$ cat src/rtl/starter_rx_fifo_if.sv
// Bundle of the starter receive FIFO data, status and control signals.
// master drives the input stream and consumer ready; slave is the FIFO itself.
interface starter_rx_fifo_if #(
    parameter int DATA_W = 8,
    parameter int LVL_W  = 5,
    parameter int CNT_W  = 8
);
    logic              in_valid;
    logic [DATA_W-1:0] in_data;
    logic              out_valid;
    logic              out_ready;
    logic [DATA_W-1:0] out_data;
    logic [LVL_W-1:0]  level;
    logic              overflow;
    logic [CNT_W-1:0]  drop_cnt;
    logic              clr_ovf;

    modport master (
        output in_valid, in_data, out_ready, clr_ovf,
        input  out_valid, out_data, level, overflow, drop_cnt
    );

    modport slave (
        input  in_valid, in_data, out_ready, clr_ovf,
        output out_valid, out_data, level, overflow, drop_cnt
    );
endinterface

$ cat src/rtl/starter_rx_fifo.sv
// Circular receive FIFO for the starter byte stream: no input backpressure,
// first-word fall-through valid/ready output, sticky overflow and saturating drop count.
module starter_rx_fifo #(
    parameter int DATA_W = 8,
    parameter int DEPTH  = 16,
    parameter int CNT_W  = 8
) (
    input logic               clk,
    input logic               rst_n,
    starter_rx_fifo_if.slave  io_bus
);
    localparam int AW = $clog2(DEPTH);
    localparam int LW = AW + 1;

    logic [DATA_W-1:0] r_mem [DEPTH];
    logic [LW-1:0]     r_wr_ptr;
    logic [LW-1:0]     r_rd_ptr;
    logic              r_ovf;
    logic [CNT_W-1:0]  r_drop_cnt;

    logic              w_empty;
    logic              w_full;
    logic              w_pop;
    logic              w_push;
    logic              w_drop;
    logic [LW-1:0]     w_level;

    // Extra pointer MSB distinguishes full from empty when the address bits match.
    assign w_empty = (r_wr_ptr == r_rd_ptr);
    assign w_full  = (r_wr_ptr[AW-1:0] == r_rd_ptr[AW-1:0]) && (r_wr_ptr[AW] != r_rd_ptr[AW]);
    assign w_pop   = !w_empty && io_bus.out_ready;
    assign w_push  = io_bus.in_valid && (!w_full || w_pop);
    assign w_drop  = io_bus.in_valid && w_full && !w_pop;
    assign w_level = r_wr_ptr - r_rd_ptr;

    always_ff @(posedge clk) begin
        if (w_push) begin
            r_mem[r_wr_ptr[AW-1:0]] <= io_bus.in_data;
        end
    end

    always_ff @(posedge clk or negedge rst_n) begin
        if (!rst_n) begin
            r_wr_ptr <= '0;
            r_rd_ptr <= '0;
        end else begin
            if (w_push) r_wr_ptr <= r_wr_ptr + 1'b1;
            if (w_pop)  r_rd_ptr <= r_rd_ptr + 1'b1;
        end
    end

    // A drop in the clearing cycle is counted after the clear.
    always_ff @(posedge clk or negedge rst_n) begin
        if (!rst_n) begin
            r_ovf      <= 1'b0;
            r_drop_cnt <= '0;
        end else if (w_drop) begin
            r_ovf <= 1'b1;
            if (io_bus.clr_ovf) begin
                r_drop_cnt <= {{(CNT_W-1){1'b0}}, 1'b1};
            end else if (r_drop_cnt != {CNT_W{1'b1}}) begin
                r_drop_cnt <= r_drop_cnt + 1'b1;
            end
        end else if (io_bus.clr_ovf) begin
            r_ovf      <= 1'b0;
            r_drop_cnt <= '0;
        end
    end

    assign io_bus.out_valid = !w_empty;
    assign io_bus.out_data  = w_empty ? '0 : r_mem[r_rd_ptr[AW-1:0]];
    assign io_bus.level     = w_level;
    assign io_bus.overflow  = r_ovf;
    assign io_bus.drop_cnt  = r_drop_cnt;
endmodule

$ cat src/flat_wrapper.sv
// flat-port wrapper written by rule: the top's interface ports become plain ports
module starter_rx_fifo_flat 
#(
    parameter int DATA_W = 8,
    parameter int DEPTH  = 16,
    parameter int CNT_W  = 8
)
  (clk, rst_n, io_bus_in_valid, io_bus_in_data, io_bus_out_ready, io_bus_clr_ovf, io_bus_out_valid, io_bus_out_data, io_bus_level, io_bus_overflow, io_bus_drop_cnt);
  starter_rx_fifo_if #(.DATA_W(DATA_W), .LVL_W(($clog2(DEPTH) + 1)), .CNT_W(CNT_W)) io_bus_i ();
  input logic clk;
  input logic rst_n;
  input wire logic [$bits(io_bus_i.in_valid)-1:0] io_bus_in_valid;
  input wire logic [$bits(io_bus_i.in_data)-1:0] io_bus_in_data;
  input wire logic [$bits(io_bus_i.out_ready)-1:0] io_bus_out_ready;
  input wire logic [$bits(io_bus_i.clr_ovf)-1:0] io_bus_clr_ovf;
  output wire logic [$bits(io_bus_i.out_valid)-1:0] io_bus_out_valid;
  output wire logic [$bits(io_bus_i.out_data)-1:0] io_bus_out_data;
  output wire logic [$bits(io_bus_i.level)-1:0] io_bus_level;
  output wire logic [$bits(io_bus_i.overflow)-1:0] io_bus_overflow;
  output wire logic [$bits(io_bus_i.drop_cnt)-1:0] io_bus_drop_cnt;
  assign io_bus_i.in_valid = io_bus_in_valid;
  assign io_bus_i.in_data = io_bus_in_data;
  assign io_bus_i.out_ready = io_bus_out_ready;
  assign io_bus_i.clr_ovf = io_bus_clr_ovf;
  assign io_bus_out_valid = io_bus_i.out_valid;
  assign io_bus_out_data = io_bus_i.out_data;
  assign io_bus_level = io_bus_i.level;
  assign io_bus_overflow = io_bus_i.overflow;
  assign io_bus_drop_cnt = io_bus_i.drop_cnt;
  starter_rx_fifo #(.DATA_W(DATA_W), .DEPTH(DEPTH), .CNT_W(CNT_W)) u_core (.clk(clk), .rst_n(rst_n), .io_bus(io_bus_i));
endmodule
$ cat config.mk
export PLATFORM = ihp-sg13g2
export DESIGN_NAME = starter_rx_fifo_flat
export DESIGN_NICKNAME = d
export VERILOG_FILES = /design/src/rtl/starter_rx_fifo_if.sv /design/src/rtl/starter_rx_fifo.sv /design/src/flat_wrapper.sv
export SDC_FILE = /design/constraint.sdc
export NUM_CORES = 1
export LEC_CHECK = 0
export ABC_AREA = 1
export BUFFER_PORTS_ARGS = -buffer_cell sg13g2_buf_2
export CAP_MARGIN = 5
export CORE_MARGIN = 18
export CORE_UTILIZATION = 50
export CTS_CLUSTER_DIAMETER = 100
export DETAILED_ROUTE_END_ITERATION = 12
export GPL_TIMING_DRIVEN = 0
export PLACE_DENSITY = 0.71
export SLEW_MARGIN = 20
export SYNTH_ARGS = -nofsm -noshare
export SYNTH_HDL_FRONTEND = slang
export SYNTH_SLANG_ARGS = --single-unit
$ cat constraint.sdc
create_clock -name clk -period 2.83 [get_ports clk]
set_clock_uncertainty 0.1 [all_clocks]
set_input_delay 0.283 -clock clk [delete_from_list [all_inputs] [get_ports clk]]
set_output_delay 0.283 -clock clk [all_outputs]
set_load 0.01 [all_outputs]
==> results of run 1 <==
[per-layer routing]
metal   GRT usage  part of all wire
Metal2      0.268              0.48
Metal5    0.00176            0.0059
Metal3      0.180              0.45
Metal4    0.00333             0.066
[cell usage in the layout (no fill, tap or decap), drive strengths merged, types with 12 or more instances in the layout]
| cell type | n |
|---|---|
| buf | 200 |
| dfrbpq | 147 |
| inv | 47 |
| o21ai | 72 |
| nor2 | 15 |
| xnor2 | 12 |
| nand2b | 63 |
| nor3 | 16 |
| nand3 | 134 |
| tiehi | 128 |
| a21oi | 35 |
| nand2 | 260 |
| a22oi | 19 |
[stage by stage]
step / power, uW / setup slack (ns) / area, sq um / hold slack [ns]
CTS: 9520 / 0.305 / 16700 / 0.00128
global route: 10000 / 0.120 / 16700 / 0.00266
floorplan: 5960 / 1.47 / 14400 / 0.163
finish: 9540 / 0.298 / 16700 / 0.0270
detailed placement: 7070 / 0.743 / 15100 / 0.178
global placement: 6870 / 0.996 / 14600 / 0.173
[cell type report]
type	count	area share
clock buffers	49	0.0902
multi-input cells	635	0.327
plain buffers	68	0.0382
clock inverters	13	0.00424
tie cells	128	0.0557
repair buffers	86	0.0420
inverters	34	0.0111
flip-flops and latches	147	0.432
[logic make-up (layout without fill, tap and decap cells)]
kind of cell / after synthesis / count (layout) / share of synthesized area
flops: 147 / 147 / 0.534
other cells: 1 / 128 / 0.000538
simple gates: 493 / 493 / 0.300
compound gates: 128 / 128 / 0.0893
xor+xnor: 14 / 14 / 0.0151
buf+inv: 102 / 250 / 0.0610
[registers in the layout (all words and copies together), names as in the netlist]
name and count:
u_core.r_wr_ptr 5, u_core.io_bus.drop_cnt 8, u_core.io_bus.overflow 1, u_core.r_mem 128, u_core.r_rd_ptr 5
[power by group]
part | switching [uW] | internal (uW)
Clock | 756 | 1690
Combinational | 1710 | 1040
Sequential | 314 | 4020
[worst reg2reg max path, stage by stage, from the launching register on]
cell and delay, ns:
sg13g2_dfrbpq_1 0.19, sg13g2_buf_8 0.08, sg13g2_buf_1 0.17, sg13g2_xnor2_1 0.17, sg13g2_nand2_2 0.08, sg13g2_nor2_2 0.05
sg13g2_nand2_2 0.04, sg13g2_nand2_2 0.09, sg13g2_nor2_2 0.17, sg13g2_nand2_2 0.21, sg13g2_buf_4 0.15, sg13g2_buf_1 0.19
sg13g2_o21ai_1 0.13
[worst paths after layout]
kind                                              to  slack (ns)          startpoint
max                               io_bus_out_data[4]        0.30  u_core.r_rd_ptr[2]
min                               u_core.r_rd_ptr[1]        0.03    io_bus_out_ready
max reg2reg                       u_core.r_mem[9][4]        0.87  u_core.r_wr_ptr[1]
min reg2reg                       u_core.r_mem[8][4]        0.18  u_core.r_mem[8][4]
max in group asynchronous  u_core.io_bus.drop_cnt[4]        2.18               rst_n
min in group asynchronous  u_core.io_bus.drop_cnt[2]        0.24               rst_n
[timing repair]
action	in CTS	in global routing
gates resized for setup	0	0
hold buffers	2	1
endpoints found under the hold margin	2	1
==> results.txt, run 1 <==
Setup total negative slack on the finished layout was measured at 0 ns. TritonCTS built the clock tree. In this run the standard cell core region covers 0.0266 sq mm. The congestion estimate from routability-driven global placement came to 0.520. The classification of the worst setup path was flip-flop to output port. The final design utilization was 0.627.

The post-layout net count was 1,162; the number of levels in the clock H-tree was 5. Dominant cell type by area after synthesis: sg13g2_dfrbpq_1. Input and output buffers added on the ports amount to 27.

Cell type with the highest occurrence count on the critical path: sg13g2_buf_1. For the pin with the worst max-slew slack, the measured transition is 0.297 ns. The first global-routing pass estimated 49.0 mm of wire. The tools report the number of buffers created by CTS as 49. STA classifies the critical path startpoint as a flip-flop. The logs give 1 for the count of yosys warnings during synthesis and 0.00720 sq mm for the sequential standard cell area. The top cell type's share of synthesized area is 0.534, and the setup violation total in the final timing report is 0. Combined area of the multi-input logic cells: 0.00545 sq mm. The ratio of total power to cell area was 572 mW/mm^2. After detailed routing, the Metal4 layer carries 2.15 mm of wire. The clock reaches the later pin of the worst-skew pair after 0.37 ns. Detailed placement ended at an HPWL of 25.4 mm. The number of global-route vias before repair was 6,893; the worst-case clock buffer depth was 3. The dominant cell by count in the synthesized netlist is sg13g2_nand2_1.

Measured in cells, the most critical reg-to-reg path has a length of 12. In the final routing, the length of wire on Metal2 measures 15.5 mm. The tools report the effective utilization at floorplan as 0.507. The post-synthesis average cell area works out to 15.2 sq um. Buffers added to address setup during post-CTS repair amount to 0.

The worst hold path passes through 3 cells. The critical path crosses 10 cells after its start point. The logs give 543 for the number of design-rule violations left by the first detailed-router iteration and 885 for the instance count of the mapped netlist. The vertical extent of the die is 200 um, and the leakage component of the power is 0.716 uW.

In the routed design, unresolved DRC markers number 0. For the total wirelength of the detailed-routed design, the log shows 32.5 mm. The Metal3 wirelength from detailed routing was 14.7 mm. For the max-slew headroom at the worst pin, the log shows 0.881.

Across the run, the number of max-cap violations was 0. Share of the cycle needed by the critical path after routing: 0.895. The vias after detailed routing is 6,872, and the number of clock sinks seen by CTS is 147.

The width of the die is 200 um, and the pin count of the biggest net entering global routing is 17. The run gives 43 as the standard-cell row count. The number of buffer and inverter instances along the worst setup path works out to 7. The repair_antennas step left the layout with diodes totalling 0. For the number of max-fanout violations in the final report, the log shows 1.

The design received a total of 0 well taps at floorplan. Sorting the synthesized cells by how often they occur yields sg13g2_nand2_1 (248), sg13g2_dfrbpq_1 (147), sg13g2_nand3_1 (134), sg13g2_o21ai_1 (72), sg13g2_nand2b_1 (63). The length of the first detailed-routing pass in iterations came out at 4.

In the post-synthesis netlist, the biggest area contributors are sg13g2_dfrbpq_1 (53%), sg13g2_nand2_1 (13%), sg13g2_nand3_1 (9.0%). The slowest stage of the critical path belongs to the cell sg13g2_nor3_1. The count of antenna-violating nets left after detailed routing is 0.

The sequential cell area fraction in the yosys report came out at 0.534. The run gives 395 MHz as the peak clock frequency supported by timing. The run finished, with violations left. The buffer cell driving the clock tree root is sg13g2_buf_8. The number of unique standard cell types used by synthesis was 25. In this run the cell area of the synthesized design comes to 0.0135 sq mm. The most used flip-flop cell after synthesis is sg13g2_dfrbpq_1. For the die area, the log shows 0.0401 sq mm.

Setup repair after global routing left no endpoint under its margin. The critical path's largest stage delay is 0.24 ns, and the proportion of layout cells with a drive suffix above 1 is 0.103. Cell type group with the largest total delay on the critical path: buffers and inverters. The worst path in the final design needs a cycle of 2.53 ns, including I/O delays and setup. Dividing the detail-routed via count by the number of cells gives 5.92. The number of synthesized register bits is 147. The critical-path maximum fanout was 8. At the worst endpoint, the arrival time is 2.15 ns.

For the global-route total usage across every layer, the log shows 0.111. The number of placed instances with taps included is 1,095. The worst hold-check path type was primary input to flip-flop. For this design the top-level I/O count stands at 36. At the worst endpoint, the required time is 2.45 ns. The final reports fail on fanout limit. The post-CTS clock slew at the launch and capture registers of the worst setup and hold paths is 0.03 ns, and the filler cell count in the final layout is 1,406. The run gives 0 as the initial antenna violation count. The critical path goes through buf_1 > buf_1 > inv_1 > buf_1 > buf_1 > buf_1 > a21oi_1 > nor3_1 > nor3_1 > buf_2. The run gives 0 as the total overflow reported by the global router. For the worst-case vdd ir drop, the log shows 14,200 uV. The endpoint class of the critical path was an output port. The final-report hold violation count was 0; the average wire per standard cell was 28.0 um. Relative to the synthesized area, the layout overhead comes to 23.7%. Excluding fillers, the count of instances in the completed layout stands at 1,160.

The number of max-slew violations in the final report came out at 0.
No activity file was read; power rests on OpenSTA's default activity.
==> run 2: changes to the inputs <==
--- a/config.mk
+++ b/config.mk
@@ -8,12 +8,13 @@
 export ABC_AREA = 1
 export BUFFER_PORTS_ARGS = -buffer_cell sg13g2_buf_2
 export CAP_MARGIN = 5
-export CORE_MARGIN = 18
+export CORE_MARGIN = 20
 export CORE_UTILIZATION = 50
 export CTS_CLUSTER_DIAMETER = 100
 export DETAILED_ROUTE_END_ITERATION = 12
 export GPL_TIMING_DRIVEN = 0
 export PLACE_DENSITY = 0.71
+export RECOVER_POWER = 25
 export SLEW_MARGIN = 20
 export SYNTH_ARGS = -nofsm -noshare
 export SYNTH_HDL_FRONTEND = slang
==> run 2 against run 1 <==
Effect of this change:
- the run still ends with fanout limit unresolved
- critical path type unchanged
- largest cell class unchanged
- sequential power rose by 1%
- non-clock buffer count fell by 1
- clock-buffer cell count did not move
- sequential share of layout area rose by 0.18 points
- clock power barely moved
- largest power group unchanged
==> results.txt, run 2 (synthesis gave the netlist of run 1 again) <==
The die covers 0.0417 sq mm. During placement, the flow inserted port buffers numbering 27. 0 antenna diodes ended up in the layout. The floorplan step set the die width to 204 um. The most critical setup path has its startpoint at u_core.r_wr_ptr[1]. Relative to the synthesized area, the layout overhead comes to 23.2%.

The flip-flop count of the largest register, all copies and words added was 128. The proportion of layout cells with a drive suffix above 1 works out to 0.0863. The worst path in the final design needs a cycle of 2.54 ns, including I/O delays and setup. After the last flow step, the layout net total stands at 1,161.

The effective utilization at floorplan came out at 0.519. In the detailed route, the total length drawn on Metal3 is 15.1 mm. The worst hold path passes through 3 cells. The most utilized layer in the global route result is Metal2. Buffer cell driving the clock tree root: sg13g2_buf_8. The clock latency of the later-clocked register in the worst-skew pair is 0.38 ns.

For the Metal4 usage, the log shows 0.00708. The max-slew headroom at the worst pin is 0.762. The startpoint identified for the worst register-to-register timing path is u_core.r_wr_ptr[1]. Dividing total power by cell area gives a power density of 576 mW/mm^2. The checks that failed: fanout limit. For the global-route total usage across every layer, the log shows 0.107.

The critical path is of the flip-flop to output port type. Total wirelength of the detailed-routed design: 33.4 mm. The floorplan has 42 rows. The number of max-fanout violations in the final report was 1; the final-report hold violation count was 0. CTS saw 147 sinks.

Setup repair after global routing left no endpoint under its margin. Clock tree synthesis inserted a total of 49 buffers. The tools report the wire length on Metal2 as 15.4 mm. In this run the worst path has a maximum fanout of 8. The endpoint class of the critical path is an output port. Before antenna repair, the detailed router went through 5 iterations. The worst setup path is launched from a flip-flop. The share of the cycle needed by the critical path after routing is 0.897, and the actual transition at the worst max-transition pin is 0.597 ns. The number of design-rule violations left by the first detailed-router iteration was 599; the count of antenna-violating nets left after detailed routing was 0. The filler cell count in the final layout is 1,349.

Worst hold-check path type: primary input to flip-flop. The library cell used most frequently in the layout, excluding fill and tap cells, is sg13g2_nand2_1. The number of max-slew violations in the final report came out at 0. Worst-case vdd ir drop: 10,000 uV. The routed layout has 6,966 vias. The DRC violations left came out at 0. Data on the critical path is required at its endpoint by 2.45 ns.

The logs give 0.177 for the global routing Metal3 resource utilization and 0 for the max-cap check violation count. The vertical extent of the die is 204 um, and the tap cell count is 0. 36 I/O pins were placed. The tools report the total overflow reported by the global router as 0. The run gives 2.62 mm as the detailed-routed wire length on Metal4.

The worst hold path begins at io_bus_in_data[0]. TritonCTS built the clock tree. Entering global routing, the biggest net connects 17 pins.

The run gives 0.639 as the final design utilization. The first global-routing pass estimated 49.3 mm of wire. After detailed routing, the number of vias per cell comes to 6.01. The peak clock frequency supported by timing is 394 MHz, and the core box area is 0.0260 sq mm. The flow ran to the end, but the final reports show violations. For this design the static power due to leakage is 0.685 uW. For the sum of negative setup slack, the log shows 0 ns. The HPWL after detailed placement is 25.8 mm.

Clock-pin slew was measured on the worst setup and hold paths at 0.02 ns. After detailed routing, the average wire length per cell comes to 28.8 um. The run gives 0 as the initial antenna violation count. The Metal2 capacity usage during global routing is 0.254, and the length in cells of the worst reg-to-reg path is 12. Setup violations remaining at the end of the flow were counted as 0.

The signal arrival time at the worst endpoint was 2.16 ns; the number of levels in the clock H-tree was 5. Leaving out fill and tap cells, the most frequent cells in the layout are sg13g2_nand2_1 (249), sg13g2_dfrbpq_1 (147), sg13g2_nand3_1 (134), sg13g2_tiehi (128), sg13g2_buf_1 (112). The run gives 3 as the worst-case clock buffer depth. For the final weighted congestion in routability-driven placement, the log shows 0.564. The number of global-route vias before repair was 6,752.
-- run 2: cell types whose count changed in the layout (fill, tap and decap cells not counted) --
| cell | delta |
|---|---|
| sg13g2_nand2_1 | +1 |
| sg13g2_nor3_1 | +1 |
| sg13g2_nor3_2 | -1 |
| sg13g2_buf_1 | +13 |
| sg13g2_nand2_2 | -1 |
| sg13g2_buf_8 | -1 |
| sg13g2_nor2_1 | +3 |
| sg13g2_buf_2 | -13 |
| sg13g2_nor2_2 | -3 |
-- run 2: through the flow --
stage | instances | hold slack (ns) | area, sq um | power (uW) | worst slack [ns]
detailed placement | 1095 | 0.176 | 15100 | 7110 | 0.748
floorplan | 1012 | 0.163 | 14400 | 5960 | 1.47
global placement | 1039 | 0.174 | 14600 | 6940 | 0.985
CTS | 1159 | 0.00285 | 16700 | 9560 | 0.338
finish | 1159 | 0.0176 | 16600 | 9570 | 0.291
global route | 1159 | 0.00965 | 16600 | 9990 | 0.123
-- run 2: repair_timing --
item / 4_1_cts / 5_1_grt
endpoints found under the hold margin: 2 / 0
resized for setup: 0 / 0
setup buffers: 0 / 0
hold buffers: 2 / 0
-- run 2: final cells by class --
type / instances / area, sq um / share of cell area
plain buffers: 68 / 622 / 0.0375
clock buffers: 49 / 1500 / 0.0906
clock inverters: 13 / 70.8 / 0.00426
inverters: 34 / 185 / 0.0111
multi-input cells: 635 / 5430 / 0.327
flip-flops and latches: 147 / 7200 / 0.434
tie cells: 128 / 929 / 0.0559
repair buffers: 85 / 668 / 0.0402
-- run 2: metal layers --
metal / vias to the layer above / part of all wire
Metal5: - / 0.0068
Metal4: 22 / 0.078
Metal3: 328 / 0.45
Metal2: 3182 / 0.46
Metal1: 3434 / -
-- run 2: worst paths after layout --
check,slack (ns),endpoint
worst max-delay path,0.29,io_bus_out_data[2]
worst min-delay path,0.02,u_core.r_mem[6][0]
worst max register to register,0.37,u_core.r_mem[5][7]
worst min register to register,0.18,u_core.r_mem[8][2]
max in group asynchronous,2.17,u_core.r_wr_ptr[2]
min in group asynchronous,0.16,u_core.io_bus.drop_cnt[6]
-- run 2: critical path: stages (launching register included) --
cell	delay, ns
sg13g2_dfrbpq_1	0.17
sg13g2_dlygate4sd3_1	0.38
sg13g2_buf_1	0.20
sg13g2_xnor2_1	0.19
sg13g2_nand2_1	0.12
sg13g2_nor2_2	0.10
sg13g2_nand2_1	0.14
sg13g2_inv_1	0.23
sg13g2_nor3_1	0.14
sg13g2_buf_2	0.11
-- run 2: power by group --
part           internal [uW]  total, uW  switching, uW
clock network           1690       2440            756
registers               4020       4400            373
logic                   1030       2730           1700
total                   6740       9570           2830
==> run 3: changes to the inputs <==
--- a/config.mk
+++ b/config.mk
@@ -6,10 +6,11 @@
 export NUM_CORES = 1
 export LEC_CHECK = 0
 export ABC_AREA = 1
-export BUFFER_PORTS_ARGS = -buffer_cell sg13g2_buf_2
+export BUFFER_PORTS_ARGS = -buffer_cell sg13g2_buf_4
 export CAP_MARGIN = 5
 export CORE_MARGIN = 20
 export CORE_UTILIZATION = 50
+export CTS_BUF_LIST = sg13g2_buf_16
 export CTS_CLUSTER_DIAMETER = 100
 export DETAILED_ROUTE_END_ITERATION = 12
 export GPL_TIMING_DRIVEN = 0
==> run 3 against run 2 <==
Effect of this change:
- routed wire length rose by 1.7%
- non-clock buffer count down 2
- sequential power barely moved
- maximum frequency is 5.3% higher
- the flow still finishes with violations (fanout limit)
- combinational power is 4% higher
==> results.txt, run 3 (synthesis gave the netlist of run 1 again) <==
The flow ran to the end, but the final reports show violations. The final reports fail on fanout limit. The flip-flop count of the largest register, all copies and words added is 128, and the share of the cycle needed by the critical path after routing is 0.852. Measured along the x axis, the die boundary spans 204 um. Data on the critical path arrives at its endpoint at 2.03 ns. The logs give 0.670 for the final design utilization and 5 for the length of the first detailed-routing pass in iterations. The H-tree was split into 5 levels.

Once routing completed, OpenROAD measured the worst setup slack at 0.419 ns. Effective utilization at floorplan: 0.519. Across all hold checks on the routed design, the worst slack comes to 0.0919 ns. The number of global-route vias before repair was 6,683; the sum of negative setup slack was 0 ns. Kind of start point of the critical path: a flip-flop. The DRC violations left was 0; the post-CTS clock slew at the launch and capture registers of the worst setup and hold paths was 0.02 ns.

The final-report hold violation count was 0. The completed layout was analyzed and its total power is 10,700 uW. The min-delay analysis places its worst path in the category primary input to flip-flop. After layout, the minimum clock period comes to 2.41 ns. The detail route stage leaves a number of antenna-violating nets equal to 0. The longest clock path from root to sink contains 3 buffers.

During tapcell insertion the tool placed 0 well taps. The proportion of layout cells with a drive suffix above 1 came out at 0.0856. The peak clock frequency supported by timing was 415 MHz. The number of clock buffers added by TritonCTS is 49. Top routing layer in use: Metal5. The core box area was 0.0260 sq mm; the number of inserted diodes was 0. First-pass GRT wire length: 49.8 mm. The net count of the finished layout is 1,159. For the detailed-routed wire length on Metal4, the log shows 2.94 mm.

The layout-stage area growth over the synthesis result is 29.2%, and the setup violation total in the final timing report is 0. For this block, wires on Metal2 add up to 15.7 mm. The HPWL after detailed placement is 25.6 mm. The tool flagged a number of max-cap violations equal to 0.

The tools report the number of design-rule violations left by the first detailed-router iteration as 574. Summed over all layers, the global routing overflow is 0. The standard-cell row count was 42.

At the end of routability-driven placement, the weighted congestion stood at 0.526. The top cell types in the final layout, fill and taps aside, are sg13g2_nand2_1 (249), sg13g2_dfrbpq_1 (147), sg13g2_nand3_1 (134), sg13g2_tiehi (128), sg13g2_buf_1 (110). The run gives 1 as the number of max-fanout violations in the final report. The buffer cell driving the clock tree root is sg13g2_buf_16. After detailed routing, the number of vias per cell comes to 6.03.

Leaving out fill and tap cells, the most frequent cell in the layout is sg13g2_nand2_1. Wire segments on Metal3 add up to 15.2 mm in the final route. Max-slew headroom at the worst pin: 0.747. The vertical extent of the die is 204 um, and the die area is 0.0417 sq mm.

The leakage component of the power is 0.658 uW. The tools report the critical path required time as 2.45 ns. OpenSTA, run right after detailed placement, puts the worst setup slack at 0.799 ns. The tools report the vias after detailed routing as 6,982. The tools report the total wirelength of the detailed-routed design as 34.0 mm. The number of hold-repair buffers added at the cts stage is 0, and the pin count of the biggest net entering global routing is 17.

For the initial antenna violation count, the log shows 0. Setup repair after global routing left no endpoint under its margin. The actual transition at the worst max-transition pin was 0.635 ns; the top-level I/O count was 36. The ratio of total power to cell area was 614 mW/mm^2; the post-CTS resize count was 0.

Classification of the worst setup path: flip-flop to output port. The number of max-slew violations in the final report came out at 0. TritonCTS built the clock tree. The length in cells of the worst reg-to-reg path is 12. The tools report the global-route total usage across every layer as 0.109. The count of input and output buffers was 27.

The tools report the filler cell count in the final layout as 1,284. The run gives 0.29 ns as the clock latency of the later-clocked register in the worst-skew pair. The worst setup path is captured at an output port. Buffers added to address setup during post-CTS repair amount to 0. The worst hold path was traced through 3 stages.

The tree built by TritonCTS fans out to 147 sinks. The average wire per standard cell was 29.3 um. VDD sags by at most 23,300 uV. The critical-path maximum fanout works out to 8.
==> run 3: cell types whose count changed in the layout (fill, tap and decap cells not counted), sizes merged <==
| cell | previous run | this run |
|---|---|---|
| dlygate4sd2 | 0 | 4 |
| dlygate4sd3 | 3 | 0 |
| buf | 199 | 196 |
==> run 3: final cells by class <==
class | instances | area (sq um) | share of cell area
clock inverters | 13 | 70.8 | 0.00406
inverters | 34 | 185 | 0.0106
flip-flops and latches | 147 | 7200 | 0.414
multi-input cells | 635 | 5430 | 0.312
tie cells | 128 | 929 | 0.0533
repair buffers | 83 | 748 | 0.0429
plain buffers | 68 | 630 | 0.0362
clock buffers | 49 | 2220 | 0.128
==> run 3: path summary, 6_finish.rpt <==
check / startpoint / to / slack (ns)
max: u_core.r_rd_ptr[2] / io_bus_out_data[2] / 0.42
min: io_bus_in_data[5] / u_core.r_mem[14][5] / 0.09
max reg2reg: u_core.r_wr_ptr[1] / u_core.r_mem[13][7] / 0.63
min reg2reg: u_core.r_mem[4][4] / u_core.r_mem[4][4] / 0.18
max in group asynchronous: rst_n / u_core.r_rd_ptr[1] / 1.97
min in group asynchronous: rst_n / u_core.io_bus.drop_cnt[6] / 0.34
==> run 3: critical path: stages, from the launching register on <==
cell and delay [ns]:
sg13g2_dfrbpq_1 0.18, sg13g2_buf_1 0.11, sg13g2_buf_1 0.23, sg13g2_inv_1 0.12, sg13g2_buf_1 0.19, sg13g2_buf_1 0.15
sg13g2_buf_1 0.19, sg13g2_a21oi_1 0.13, sg13g2_nor3_1 0.07, sg13g2_nor3_1 0.19, sg13g2_buf_4 0.17
==> run 3: power by group <==
| group | internal (uW) | total (uW) | switching, uW |
|---|---|---|---|
| logic | 1140 | 2850 | 1720 |
| clock network | 2520 | 3430 | 909 |
| registers | 4030 | 4410 | 379 |
==> run 3: stage by stage <==
step / std cells / instance area [sq um]
finish: 1157 / 17400
floorplan: 1012 / 14400
CTS: 1157 / 17500
global route: 1157 / 17400
detailed placement: 1095 / 15200
global placement: 1039 / 14800
==> run 3: routing by layer <==
layer   vias to the layer above  GRT usage
Metal1                     3431          -
Metal2                     3159      0.262
Metal3                      376      0.175
Metal4                       16    0.00729
Metal5                        -          0
